File: src/rtl/strip_allocator.sv
// Best-fit strip allocator: scans 13 fixed-height strips one per cycle and
// places each request in the shortest strip that still has room for it.
module strip_allocator #(
    parameter int NUM_STRIPS = 13,
    parameter int FABRIC_W   = 128
) (
    input  logic       clk,
    input  logic       rst_n,
    input  logic       clear_in,
    input  logic       req_valid_in,
    output logic       req_ready_out,
    input  logic [7:0] req_w_in,
    input  logic [4:0] req_h_in,
    output logic       res_valid_out,
    input  logic       res_ready_in,
    output logic [3:0] strip_ID_out,
    output logic [7:0] occupied_width_out,
    output logic       strike_flag_out,
    output logic [1:0] o_dbg_state
);

    localparam logic [1:0] IDLE = 2'd0;
    localparam logic [1:0] SCAN = 2'd1;
    localparam logic [1:0] RESP = 2'd2;

    // Handshakes: a transfer happens on a rising edge where valid && ready;
    // valid never depends combinationally on ready, and a result is held
    // stable until it is taken.

    function automatic logic [4:0] strip_height(input logic [3:0] id);
        case (id)
            4'd1:    strip_height = 5'd8;
            4'd2:    strip_height = 5'd8;
            4'd3:    strip_height = 5'd9;
            4'd4:    strip_height = 5'd7;
            4'd5:    strip_height = 5'd10;
            4'd6:    strip_height = 5'd6;
            4'd7:    strip_height = 5'd11;
            4'd8:    strip_height = 5'd5;
            4'd9:    strip_height = 5'd12;
            4'd10:   strip_height = 5'd4;
            4'd11:   strip_height = 5'd16;
            4'd12:   strip_height = 5'd16;
            4'd13:   strip_height = 5'd16;
            default: strip_height = 5'd0;
        endcase
    endfunction

    logic [1:0] r_state;
    logic [3:0] r_idx;
    logic [7:0] r_w;
    logic [4:0] r_h;
    logic       r_legal;
    logic       r_best_found;
    logic [3:0] r_best_id;
    logic [4:0] r_best_h;
    logic [7:0] r_best_occ;
    logic [7:0] r_occ [1:NUM_STRIPS];
    logic       r_res_valid;
    logic [3:0] r_strip_id;
    logic [7:0] r_occ_w;
    logic       r_strike;

    logic [7:0] w_cur_occ;
    logic [4:0] w_cur_h;
    logic [8:0] w_sum;
    logic       w_fit;
    logic       w_better;
    logic       w_req_legal;

    always_comb begin
        w_cur_occ = 8'd0;
        for (int k = 1; k <= NUM_STRIPS; k++) begin
            if (r_idx == 4'(k)) w_cur_occ = r_occ[k];
        end
    end

    // Strips are scanned in ascending ID, so a strict "<" keeps the lowest ID on a height tie.
    assign w_cur_h     = strip_height(r_idx);
    assign w_sum       = {1'b0, w_cur_occ} + {1'b0, r_w};
    assign w_fit       = r_legal && (w_cur_h >= r_h) && (w_sum <= 9'(FABRIC_W));
    assign w_better    = w_fit && (!r_best_found || (w_cur_h < r_best_h));
    assign w_req_legal = (req_w_in != 8'd0) && (req_w_in <= 8'(FABRIC_W)) &&
                         (req_h_in != 5'd0) && (req_h_in <= 5'd16);

    always_ff @(posedge clk or negedge rst_n) begin
        if (!rst_n) begin
            r_state      <= IDLE;
            r_idx        <= 4'd0;
            r_w          <= 8'd0;
            r_h          <= 5'd0;
            r_legal      <= 1'b0;
            r_best_found <= 1'b0;
            r_best_id    <= 4'd0;
            r_best_h     <= 5'd0;
            r_best_occ   <= 8'd0;
            r_res_valid  <= 1'b0;
            r_strip_id   <= 4'd0;
            r_occ_w      <= 8'd0;
            r_strike     <= 1'b0;
            for (int k = 1; k <= NUM_STRIPS; k++) r_occ[k] <= 8'd0;
        end else if (clear_in) begin
            r_state      <= IDLE;
            r_idx        <= 4'd0;
            r_best_found <= 1'b0;
            r_res_valid  <= 1'b0;
            r_strip_id   <= 4'd0;
            r_occ_w      <= 8'd0;
            r_strike     <= 1'b0;
            for (int k = 1; k <= NUM_STRIPS; k++) r_occ[k] <= 8'd0;
        end else begin
            case (r_state)
                IDLE: begin
                    if (req_valid_in) begin
                        r_w          <= req_w_in;
                        r_h          <= req_h_in;
                        r_legal      <= w_req_legal;
                        r_best_found <= 1'b0;
                        r_best_id    <= 4'd0;
                        r_best_h     <= 5'd0;
                        r_best_occ   <= 8'd0;
                        r_idx        <= 4'd1;
                        r_state      <= SCAN;
                    end
                end
                SCAN: begin
                    if (w_better) begin
                        r_best_found <= 1'b1;
                        r_best_id    <= r_idx;
                        r_best_h     <= w_cur_h;
                        r_best_occ   <= w_cur_occ;
                    end
                    if (r_idx == 4'(NUM_STRIPS)) begin
                        r_state <= RESP;
                    end else begin
                        r_idx <= r_idx + 4'd1;
                    end
                end
                RESP: begin
                    // First RESP cycle publishes the result and commits the occupancy.
                    if (!r_res_valid) begin
                        r_res_valid <= 1'b1;
                        if (r_best_found) begin
                            r_strip_id <= r_best_id;
                            r_occ_w    <= r_best_occ;
                            r_strike   <= 1'b0;
                            for (int k = 1; k <= NUM_STRIPS; k++) begin
                                if (r_best_id == 4'(k)) r_occ[k] <= r_best_occ + r_w;
                            end
                        end else begin
                            r_strip_id <= 4'd0;
                            r_occ_w    <= 8'd0;
                            r_strike   <= 1'b1;
                        end
                    end else if (res_ready_in) begin
                        r_res_valid <= 1'b0;
                        r_state     <= IDLE;
                    end
                end
                default: r_state <= IDLE;
            endcase
        end
    end

    assign req_ready_out      = (r_state == IDLE);
    assign res_valid_out      = r_res_valid;
    assign strip_ID_out       = r_strip_id;
    assign occupied_width_out = r_occ_w;
    assign strike_flag_out    = r_strike;
    assign o_dbg_state        = r_state;

endmodule

File: config.mk
export PLATFORM = asap7
export DESIGN_NAME = strip_allocator
export DESIGN_NICKNAME = d
export VERILOG_FILES = /design/src/rtl/strip_allocator.sv
export SDC_FILE = /design/constraint.sdc
export NUM_CORES = 1
export LEC_CHECK = 0
export ABC_AREA = 1
export BUFFER_PORTS_ARGS = -buffer_cell BUFx2_ASAP7_75t_R
export CORE_MARGIN = 1.2
export CORE_UTILIZATION = 30
export CORNER = BC
export CTS_CLUSTER_SIZE = 8
export DETAILED_ROUTE_END_ITERATION = 6
export GPL_TIMING_DRIVEN = 0
export MAX_ROUTING_LAYER = M5
export PLACE_DENSITY = 0.54
export SYNTH_ARGS = -nofsm -noshare
export SYNTH_HDL_FRONTEND = slang
export SYNTH_SLANG_ARGS = --single-unit
File: constraint.sdc
# times in ps, capacitances in fF
create_clock -name clk -period 620 [get_ports clk]
set_clock_uncertainty 20 [all_clocks]
set_input_delay 31 -clock clk [delete_from_list [all_inputs] [get_ports clk]]
set_output_delay 31 -clock clk [all_outputs]
set_load 0.5 [all_outputs]
==> results of run 1 <==
-- stage by stage --
| step | cell area (um^2) | setup slack (ps) | hold WS [ps] | std cells |
|---|---|---|---|---|
| 2_1_floorplan | 144 | 164 | -5.90 | 1114 |
| 3_3_place_gp | 151 | 98.7 | 25.7 | 1304 |
| 3_5_place_dp | 152 | 98.8 | 26.1 | 1306 |
| 4_1_cts | 163 | 93.6 | 0.0363 | 1388 |
| 5_1_grt | 163 | 73.8 | 2.02 | 1389 |
| 6_report | 163 | 90.5 | 3.17 | 1389 |
-- how the worst min path moves through the flow --
stage / slack (ps) / startpoint / endpoint / cells after the start
final: 3 / req_w_in[3] / r_w[3] / 5
after CTS: 0.04 / req_h_in[2] / r_legal / 5
after detailed placement: 26 / strip_ID_out[1] / strip_ID_out[1] / 2
after global routing: 2 / req_w_in[3] / r_w[3] / 5
after global placement: 26 / strip_ID_out[3] / strip_ID_out[3] / 2
after floorplan: -6 / rst_n / o_dbg_state[0] / 0
-- sequential cells by signal (all words and copies together), names as in the netlist --
name / flops
o_dbg_state: 2
occupied_width_out: 8
r_best_found: 1
r_best_h: 5
r_best_id: 4
r_best_occ: 8
r_h: 5
r_idx: 4
r_legal: 1
r_occ: 104
r_w: 8
res_valid_out: 1
strike_flag_out: 1
strip_ID_out: 4
-- power groups by stage --
stage / Combinational, mW / Sequential (mW) / Clock (mW)
detailed placement: 0.305 / 0.409 / 0
floorplan: 0.256 / 0.404 / 0
CTS: 0.314 / 0.404 / 0.477
global placement: 0.302 / 0.410 / 0
finish: 0.314 / 0.404 / 0.471
global route: 0.328 / 0.407 / 0.490
-- cells in the mapped netlist (3+ instances only) --
library cell	instances
AOI21x1	13
NOR2x2	10
NOR3x1	6
AO22x1	3
NAND2x1	39
NAND3x1	29
XOR2x2	4
OR2x2	13
AND3x1	29
NAND2x2	29
DFFASRHQNx1	156
AO32x1	16
INVx2	4
NOR2x1	178
OA22x2	4
OAI22x1	17
OA21x2	11
AND2x2	11
FAx1	7
OAI21x1	36
INVx1	102
NAND3x2	8
BUFx2	49
OA211x2	5
AO21x1	143
BUFx6f	7
-- layout make-up --
type	instances	area [um^2]	area share, %
clock inverters	13	1.90	1.16
flip-flops and latches	156	59.1	36.3
plain buffers	59	5.04	3.10
multi-input cells	632	67.6	41.5
repair buffers	87	6.87	4.22
clock buffers	19	5.72	3.51
well taps	156	4.55	2.79
tie cells	156	6.82	4.19
inverters	111	5.19	3.19
-- routing by layer --
layer  vias up  wire (um)
M7           -          0
M6           0          0
M5           0         57
M4          40        219
M3         448       1630
M2        5657       1470
M1        3472          -
-- cells in the final DEF, fill, tap and decap left out, drive strengths merged, types with 16 or more instances in the layout --
cell / netlist / final
AND3: 29 / 29
AO21: 143 / 143
AO32: 16 / 16
BUF: 59 / 165
DFFASRHQN: 156 / 156
INV: 111 / 121
NAND2: 68 / 68
NAND3: 37 / 37
NOR2: 188 / 188
OAI21: 36 / 36
OAI22: 17 / 17
TIEHI: 1 / 156
-- cell families after synthesis --
logic type | after synthesis | share of synthesized area [%]
AO/OA/AOI/OAI | 253 | 19.0
XOR/XNOR | 9 | 1.09
adder cells (fa/ha/maj) | 9 | 1.23
buffers and inverters | 170 | 7.47
flip-flops | 156 | 43.1
other | 1 | 0.0319
AND/OR/NAND/NOR | 361 | 28.0
-- worst max-delay path, cell delays in order, from the launching register on --
cell         delay [ps]
DFFASRHQNx1          42
BUFx6f               19
NOR2x2               11
BUFx3                25
NAND2x2              19
INVx1                25
AOI211x1             21
NAND2x1              15
OAI21x1              17
NAND2x2              23
NOR2x1               14
AOI21x1              20
INVx1                 9
MAJx2                21
FAx1                 44
OAI21x1              16
INVx1                10
OAI21x1               7
NOR2x1                9
NAND2x1              12
OAI21x1              10
AOI21x1              35
BUFx6f               27
OAI21x1              11
NAND2x2              12
-- what timing repair did --
action,in CTS,in global routing
resized for setup,0,0
endpoints found under the hold margin,77,1
setup buffers,0,0
hold buffers,50,1
==> flow_summary.yaml, run 1 <==
timing:
  slew_violations: 0
  tightest_slew_ps: 197
  hold_violations: 0
  fin_crit_sh_pct: 85.4
  fin_crit_ps: 529
  setup_tns_ps: 0
  slew_headroom_pct: 38.6
  rsz0062_at_grt: "no"
  setup_viol_count_final: 0
  max_freq_mhz: 1890
floorplanning:
  dieWidth_um: 23.8
  start_util_pct: 30.5
  pin_count: 35
  core_um2: 449
  rows: 78
  die_area_um2: 565
  dieHeight_um: 23.8
power:
  comb_power_share_pct: 26.4
  internal_power_mw: 0.758
  ir_drop_uv: 4210
  clockPowerShare_pct: 39.6
  p_leak_nw: 80.3
  p_sw_share_pct: 36.3
  pwr-share-seq_pct: 33.9
  power.total_mw: 1.19
  p_switching_mw: 0.431
  p_per_area_nw_per_um2: 7300
grt:
  grt_pass1_vias: 8413
  grt_usage_pct: 9.51
  m2_usage_pct: 18.6
  grt_start_max_net_pins: 57
  grt_pass1_wl_mm: 5.06
  top_usage_layer: "M2"
  m3_usage_pct: 14.1
  gr-usage-m4_pct: 1.63
  grt_overflow_total: 0
finish:
  n_antenna_cell: 0
  layout.nets: 1245
  drive_gt1_share_pct: 23.3
  fillers: 2159
  syn_to_final_growth_pct: 18.8
  finish.utilization_pct: 36.3
clock_network:
  cts_made_buffers: 17
  clockBufferDepth: 2
  cts.sinks: 156
  root_buffer: "BUFx8"
  clkTransAtPathRegs_ps: 12
  h-tree-depth: 4
  clock_latency_ps: 62
  cts_tree: "done"
detailed_routing:
  routedWlPerCell_um: 2.43
  dr.pass1.iters: 4
  drt-total-wl_mm: 3.38
  postRouteAntennaNets: 0
  drt_iter0_drc: 274
  routed_via_density: 6.92
  route.vias.total: 9617
  drc: 0
critical_path:
  rr_endpoint: "r_best_id[2]"
  path_class: "flip-flop to flip-flop"
  critical_path.startpoint: "r_idx[0]"
  reg2reg_from: "r_idx[0]"
  cp_max_fo: 10
  cp-endpoint: "r_best_id[2]"
  cp-end-kind: "flip-flop"
  setup.worst_path.start_class: "flip-flop"
  critPathRequiredTime_ps: 643
  reg2regPathDepth: 24
  ff2ff_setup_slack_ps: 91
  arrival_ps: 553
synthesis:
  yosysTopAreaCell: "DFFASRHQNx1"
  syn_area_um2: 137
  async_reset_ff_share_pct: 100
  synth-seq-cells: 156
  syn_avg_cell_area_um2: 0.143
  yosysSeqAreaShare_pct: 43.1
  yosys_warnings: 1
  synth_cell_types: 46
  synth_cells: 959
  synth_top_area_share_pct: 43.1
  synth_ff_type: "DFFASRHQNx1"
  synth_area_leaders: "DFFASRHQNx1 43%, NOR2x1 11%, AO21x1 9.1%, NAND3x1 3.4%, INVx1 3.3%"
worst_hold_path:
  min_path_type: "input port to flip-flop"
outcome:
  status: "complete, no violations"
run:
  max_cap_violations: 0
placement:
  port_buffers: 34
  gp_congestion: 0.651
  dp_hpwl_mm: 2.45
Power figures use the tool's default switching activity.
==> run 2, diff against run 1 <==
--- a/config.mk
+++ b/config.mk
@@ -5,7 +5,6 @@
 export SDC_FILE = /design/constraint.sdc
 export NUM_CORES = 1
 export LEC_CHECK = 0
-export ABC_AREA = 1
 export BUFFER_PORTS_ARGS = -buffer_cell BUFx2_ASAP7_75t_R
 export CORE_MARGIN = 1.2
 export CORE_UTILIZATION = 30
==> flow_summary.yaml, run 2 <==
timing:
  hold_violations: 0
  slew_violations: 0
  fin_crit_sh_pct: 88.6
  hold_slack_ps: 4.23
  setup_tns_ps: 0
  fin_crit_ps: 549
  max_freq_mhz: 1820
  rsz0062_at_grt: "no"
  slew_headroom_pct: 47.8
  setup_viol_count_final: 0
  tightest_slew_ps: 167
placement:
  port_buffers: 33
  dp_hpwl_mm: 2.62
  gp_congestion: 0.644
detailed_routing:
  drc: 0
  dr_wl_m4_um: 297
  wl_m3_mm: 1.75
  routedWlPerCell_um: 2.83
  dr.pass1.iters: 6
  route.vias.total: 9912
  postRouteAntennaNets: 0
  routed_via_density: 7.72
  drt-total-wl_mm: 3.63
  drt_iter0_drc: 398
  wl_m2_mm: 1.54
clock_network:
  cts.sinks: 156
  cts_tree: "done"
  clockBufferDepth: 2
  root_buffer: "BUFx4"
  cts_setup_buffers: 0
  cts_made_buffers: 17
  clock_latency_ps: 66
  h-tree-depth: 4
  clkTransAtPathRegs_ps: 12
outcome:
  status: "complete, no violations"
synthesis:
  syn_area_um2: 127
  synth.most_common_cell: "DFFASRHQNx1"
  syn_avg_cell_area_um2: 0.149
  synth_area_leaders: "DFFASRHQNx1 47%, OA211x2 8.2%, NAND2x1 8.1%, OR3x1 3.9%, BUFx2 3.3%"
  synth_ff_type: "DFFASRHQNx1"
  ys_top_cells_by_count: "156 x DFFASRHQNx1, 118 x NAND2x1, 89 x OA211x2, 65 x INVx1, 58 x BUFx2"
  synth_cells: 853
  synth-seq-cells: 156
  yosys_warnings: 1
  yosysTopAreaCell: "DFFASRHQNx1"
  yosysSeqAreaShare_pct: 46.6
  synth_cell_types: 38
  synth_top_area_share_pct: 46.6
  async_reset_ff_share_pct: 100
finish:
  layout.nets: 1146
  n_antenna_cell: 0
  largest_register: "r_occ"
  drive_gt1_share_pct: 33.1
  largest_register_ffs: 104
  regArea_um2: 59.1
  fillers: 2036
  multi_input_area_um2: 59.5
  layout_common_cells: "156 x DFFASRHQNx1, 156 x TIEHIx1, 152 x BUFx2"
  syn_to_final_growth_pct: 18.7
grt:
  gr-usage-m4_pct: 1.99
  grt_start_max_net_pins: 72
  grt_pass1_wl_mm: 5.31
  m2_usage_pct: 20.9
  top_usage_layer: "M2"
  grt_pass1_vias: 8525
  grt_overflow_total: 0
  m3_usage_pct: 15.9
  grt_usage_pct: 10.7
floorplanning:
  dieWidth_um: 23.0
  pin_count: 35
  rows: 75
  start_util_pct: 30.6
  core_um2: 414
  die_area_um2: 527
  dieHeight_um: 23.0
critical_path:
  setup.worst_path.start_class: "flip-flop"
  cp_max_fo: 10
  arrival_ps: 588
  cp-end-kind: "flip-flop"
  critPathRequiredTime_ps: 658
  path_class: "flip-flop to flip-flop"
worst_hold_path:
  min_path_type: "input port to flip-flop"
run:
  max_cap_violations: 0
power:
  p_per_area_nw_per_um2: 4980
  power.total_mw: 0.750
  p_leak_nw: 75.9
  ir_drop_uv: 2030
## run 2: changes by cell type in the layout (fill, tap and decap cells not counted), moves of 19 or more
cell and delta:
INVx1 -37, BUFx2 +19, NAND2x2 -29, AO21x1 -100, NAND2x1 +79, NOR2x1 -158
OA211x2 +84, OR3x1 +57, NAND3x1 -29
## run 2: metrics by stage
step                      instance area (um^2)  setup WS, ps  cells  util, %
final                                      151          70.9   1284     36.3
after global routing                       151          58.7   1284     36.3
after CTS                                  151          78.1   1284     36.3
after detailed placement                   141          82.6   1193     34.0
after global placement                     140          81.0   1191     33.9
after floorplan                            134           144   1008        -
## run 2: metal layers
| layer | vias to the layer above | share of wire [%] |
|---|---|---|
| M7 | - | 0 |
| M6 | 0 | 0 |
| M5 | 0 | 1.3 |
| M4 | 63 | 8.2 |
| M3 | 634 | 48 |
| M2 | 5808 | 42 |
| M1 | 3407 | - |
## run 2: path summary, 6_finish.rpt
kind | from | endpoint | slack, ps | cells after the start
setup / recovery | r_idx[1] | r_best_id[0] | 71 | 19
hold / removal | req_w_in[6] | r_w[6] | 4 | 6
setup reg to reg | r_idx[1] | r_best_id[0] | 71 | 19
hold reg to reg | r_best_occ[2] | occupied_width_out[2] | 17 | 1
max in group asynchronous | rst_n | r_occ[65] | 469 | 6
min in group asynchronous | rst_n | occupied_width_out[3] | 8 | 5
## run 2: kinds of logic (layout without fill, tap and decap cells)
logic type                 count (synthesis)  in the layout  synth area share (%)
AOI/OAI and AO/OA                        253            253                  23.7
xor gates and xnor gates                  11             11                  1.39
adders and majority gates                 12             12                  1.64
buffers and inverters                    133            259                  6.38
DFF                                      156            156                  46.6
other                                      1            156                0.0345
and+or+nand+nor                          287            287                  20.2
## run 2: power breakdown
group	switching (mW)	leakage, nW	internal [mW]
clock	0.157	4.72	0.209
sequential	0.00834	15.8	0.228
combinational	0.0947	55.4	0.0526
## run 2: what timing repair did
action | CTS | global route
endpoints found under the hold margin | 176 | 0
gates resized for setup | 0 | 0
hold buffers | 59 | 0
## run 2: area by class of cell
type / instances / area share (%)
sequential: 156 / 39.3
timing repair buffer: 94 / 4.90
inverter: 66 / 1.93
tie: 156 / 4.53
multi-input combinational: 563 / 39.6
tap: 150 / 2.91
clock inverter: 7 / 0.416
clock buffer: 25 / 3.04
buffer: 67 / 3.45
## run 2: critical path, cell delays in order, from the launching register on
cell,delay (ps)
DFFASRHQNx1,48
INVx1,32
OR4x1,23
BUFx2,28
OA222x2,30
AND4x1,37
INVx1,16
AOI22x1,24
NAND2x1,11
MAJx2,22
MAJx2,22
FAx1,35
NOR2x1,13
OR3x1,23
AOI211x1,12
OA221x2,22
AND5x1,34
NOR2x1,26
BUFx2,30
AO32x1,26
==> run 3, diff against run 2 <==
--- a/config.mk
+++ b/config.mk
@@ -6,7 +6,7 @@
 export NUM_CORES = 1
 export LEC_CHECK = 0
 export BUFFER_PORTS_ARGS = -buffer_cell BUFx2_ASAP7_75t_R
-export CORE_MARGIN = 1.2
+export CORE_MARGIN = 3
 export CORE_UTILIZATION = 30
 export CORNER = BC
 export CTS_CLUSTER_SIZE = 8
==> flow_summary.yaml, run 3 (synthesis results as in run 2) <==
finish:
  syn_to_final_growth_pct: 18.4
  largest_register: "r_occ"
  n_antenna_cell: 0
  drive_gt1_share_pct: 33.0
  layout_common_cells: "156 x DFFASRHQNx1, 156 x TIEHIx1, 148 x BUFx2"
  largest_register_ffs: 104
  layout.nets: 1145
  finish.instance_area_um2: 150
  fillers: 2016
  fin_cells: 1282
  finish.utilization_pct: 36.1
grt:
  grt_pass1_wl_mm: 5.36
  grt_start_max_net_pins: 71
  grt_pass1_vias: 8452
  grt_usage_pct: 8.02
  grt_overflow_total: 0
critical_path:
  path_class: "flip-flop to flip-flop"
  cpLargestDelayFamily: "simple AND/OR/NAND/NOR gates"
  reg2reg_from: "r_idx[1]"
  ff2ff_setup_slack_ps: 66
  reg2regPathDepth: 19
  cp_max_fo: 10
  crit_chain: "INVx1, OR4x1, BUFx2, OA222x2, AND4x1, INVx1, AOI22x1, NAND2x1, MAJx2, MAJx2, FAx1, NOR2x1, OR3x1, AOI211x1, OA221x2, AND5x1, NOR2x1, BUFx2, AO32x1"
  cp.depth: 19
  critPathRequiredTime_ps: 658
  cp-endpoint: "r_best_h[2]"
  setup.worst_path.start_class: "flip-flop"
  critical_path.startpoint: "r_idx[1]"
  critPathBufInv: 4
  rr_endpoint: "r_best_h[2]"
  cp-end-kind: "flip-flop"
  slowest_delay_ps: 47
  arrival_ps: 592
  crit_path_top_delay_cell: "DFFASRHQNx1"
timing:
  rsz0062_at_grt: "no"
  slew_violations: 0
  fin_ws_ps: 66.2
  slew_headroom_pct: 41.3
  hold_violations: 0
  fin_crit_ps: 554
  max_freq_mhz: 1810
  hold_slack_ps: 4.52
  setup_tns_ps: 0
  fin_crit_sh_pct: 89.3
  tightest_slew_ps: 188
  setup_viol_count_final: 0
placement:
  post-place-ws_ps: 79.3
  dp_hpwl_mm: 2.68
  gp_congestion: 0.646
  port_buffers: 33
  detailed_place.area_um2: 141
  dp_cells: 1193
clock_network:
  cts_setup_buffers: 0
  clockBufferDepth: 2
  ctsResizeCount: 0
  cts.sinks: 156
  root_buffer: "BUFx4"
  clock_latency_ps: 66
  cts_made_buffers: 17
  clkTransAtPathRegs_ps: 13
  holdBufCountCts: 58
  cts_tree: "done"
  h-tree-depth: 4
detailed_routing:
  drc: 0
  drt-total-wl_mm: 3.66
  routedWlPerCell_um: 2.85
  postRouteAntennaNets: 0
  dr.pass1.iters: 4
  route.vias.total: 9886
  routed_via_density: 7.71
  drt_iter0_drc: 316
power:
  p_per_area_nw_per_um2: 4860
  p_leak_nw: 75.5
  power.total_mw: 0.730
  ir_drop_uv: 1690
run:
  max_cap_violations: 0
floorplanning:
  dieWidth_um: 26.6
  die_area_um2: 705
  start_util_pct: 30.5
  dieHeight_um: 26.6
  pin_count: 35
  core_um2: 416
  rows: 75
worst_hold_path:
  min_path_type: "input port to flip-flop"
outcome:
  status: "complete, no violations"
## run 3: final cells by class
type                            instances  area (um^2)  share of cell area [%]
Buffer                                 67         5.19                    3.46
Tie cell                              156         6.82                    4.55
Timing Repair Buffer                   93         7.30                    4.87
Sequential cell                       156         59.1                    39.4
Clock inverter                         12         1.06                   0.709
Inverter                               66         2.90                    1.93
Tap cell                              150         4.37                    2.91
Multi-Input combinational cell        563         59.5                    39.7
Clock buffer                           19         3.78                    2.52
## run 3: how the worst min path moves through the flow
stage,slack (ps),start,depth (start not counted),end
global route,3,req_w_in[0],6,r_w[0]
CTS,0.5,req_w_in[6],6,r_w[6]
global placement,18,r_legal,1,r_legal
finish,5,req_w_in[6],6,r_w[6]
detailed placement,18,r_legal,1,r_legal
floorplan,-6,rst_n,0,o_dbg_state[0]
## run 3: layer usage
layer	vias to the layer above	GRT usage (%)	wire length (um)
M7	-	-	0
M6	0	-	0
M5	0	1.21	81
M4	54	1.89	331
M3	616	11.7	1710
M2	5813	15.2	1540
M1	3403	-	-
## run 3: worst register-to-register path, stage by stage (launching register included)
cell and delay [ps]:
DFFASRHQNx1 47, INVx1 32, OR4x1 26, BUFx2 30, OA222x2 31, AND4x1 37, INVx1 20, AOI22x1 25
NAND2x1 11, MAJx2 22, MAJx2 22, FAx1 38, NOR2x1 15, OR3x1 23, AOI211x1 12, OA221x2 22
AND5x1 34, NOR2x1 24, BUFx2 31, AO32x1 28
## run 3: power breakdown
part           switching, mW  internal, mW
combinational         0.0946        0.0525
sequential           0.00836         0.228
clock                  0.163         0.183
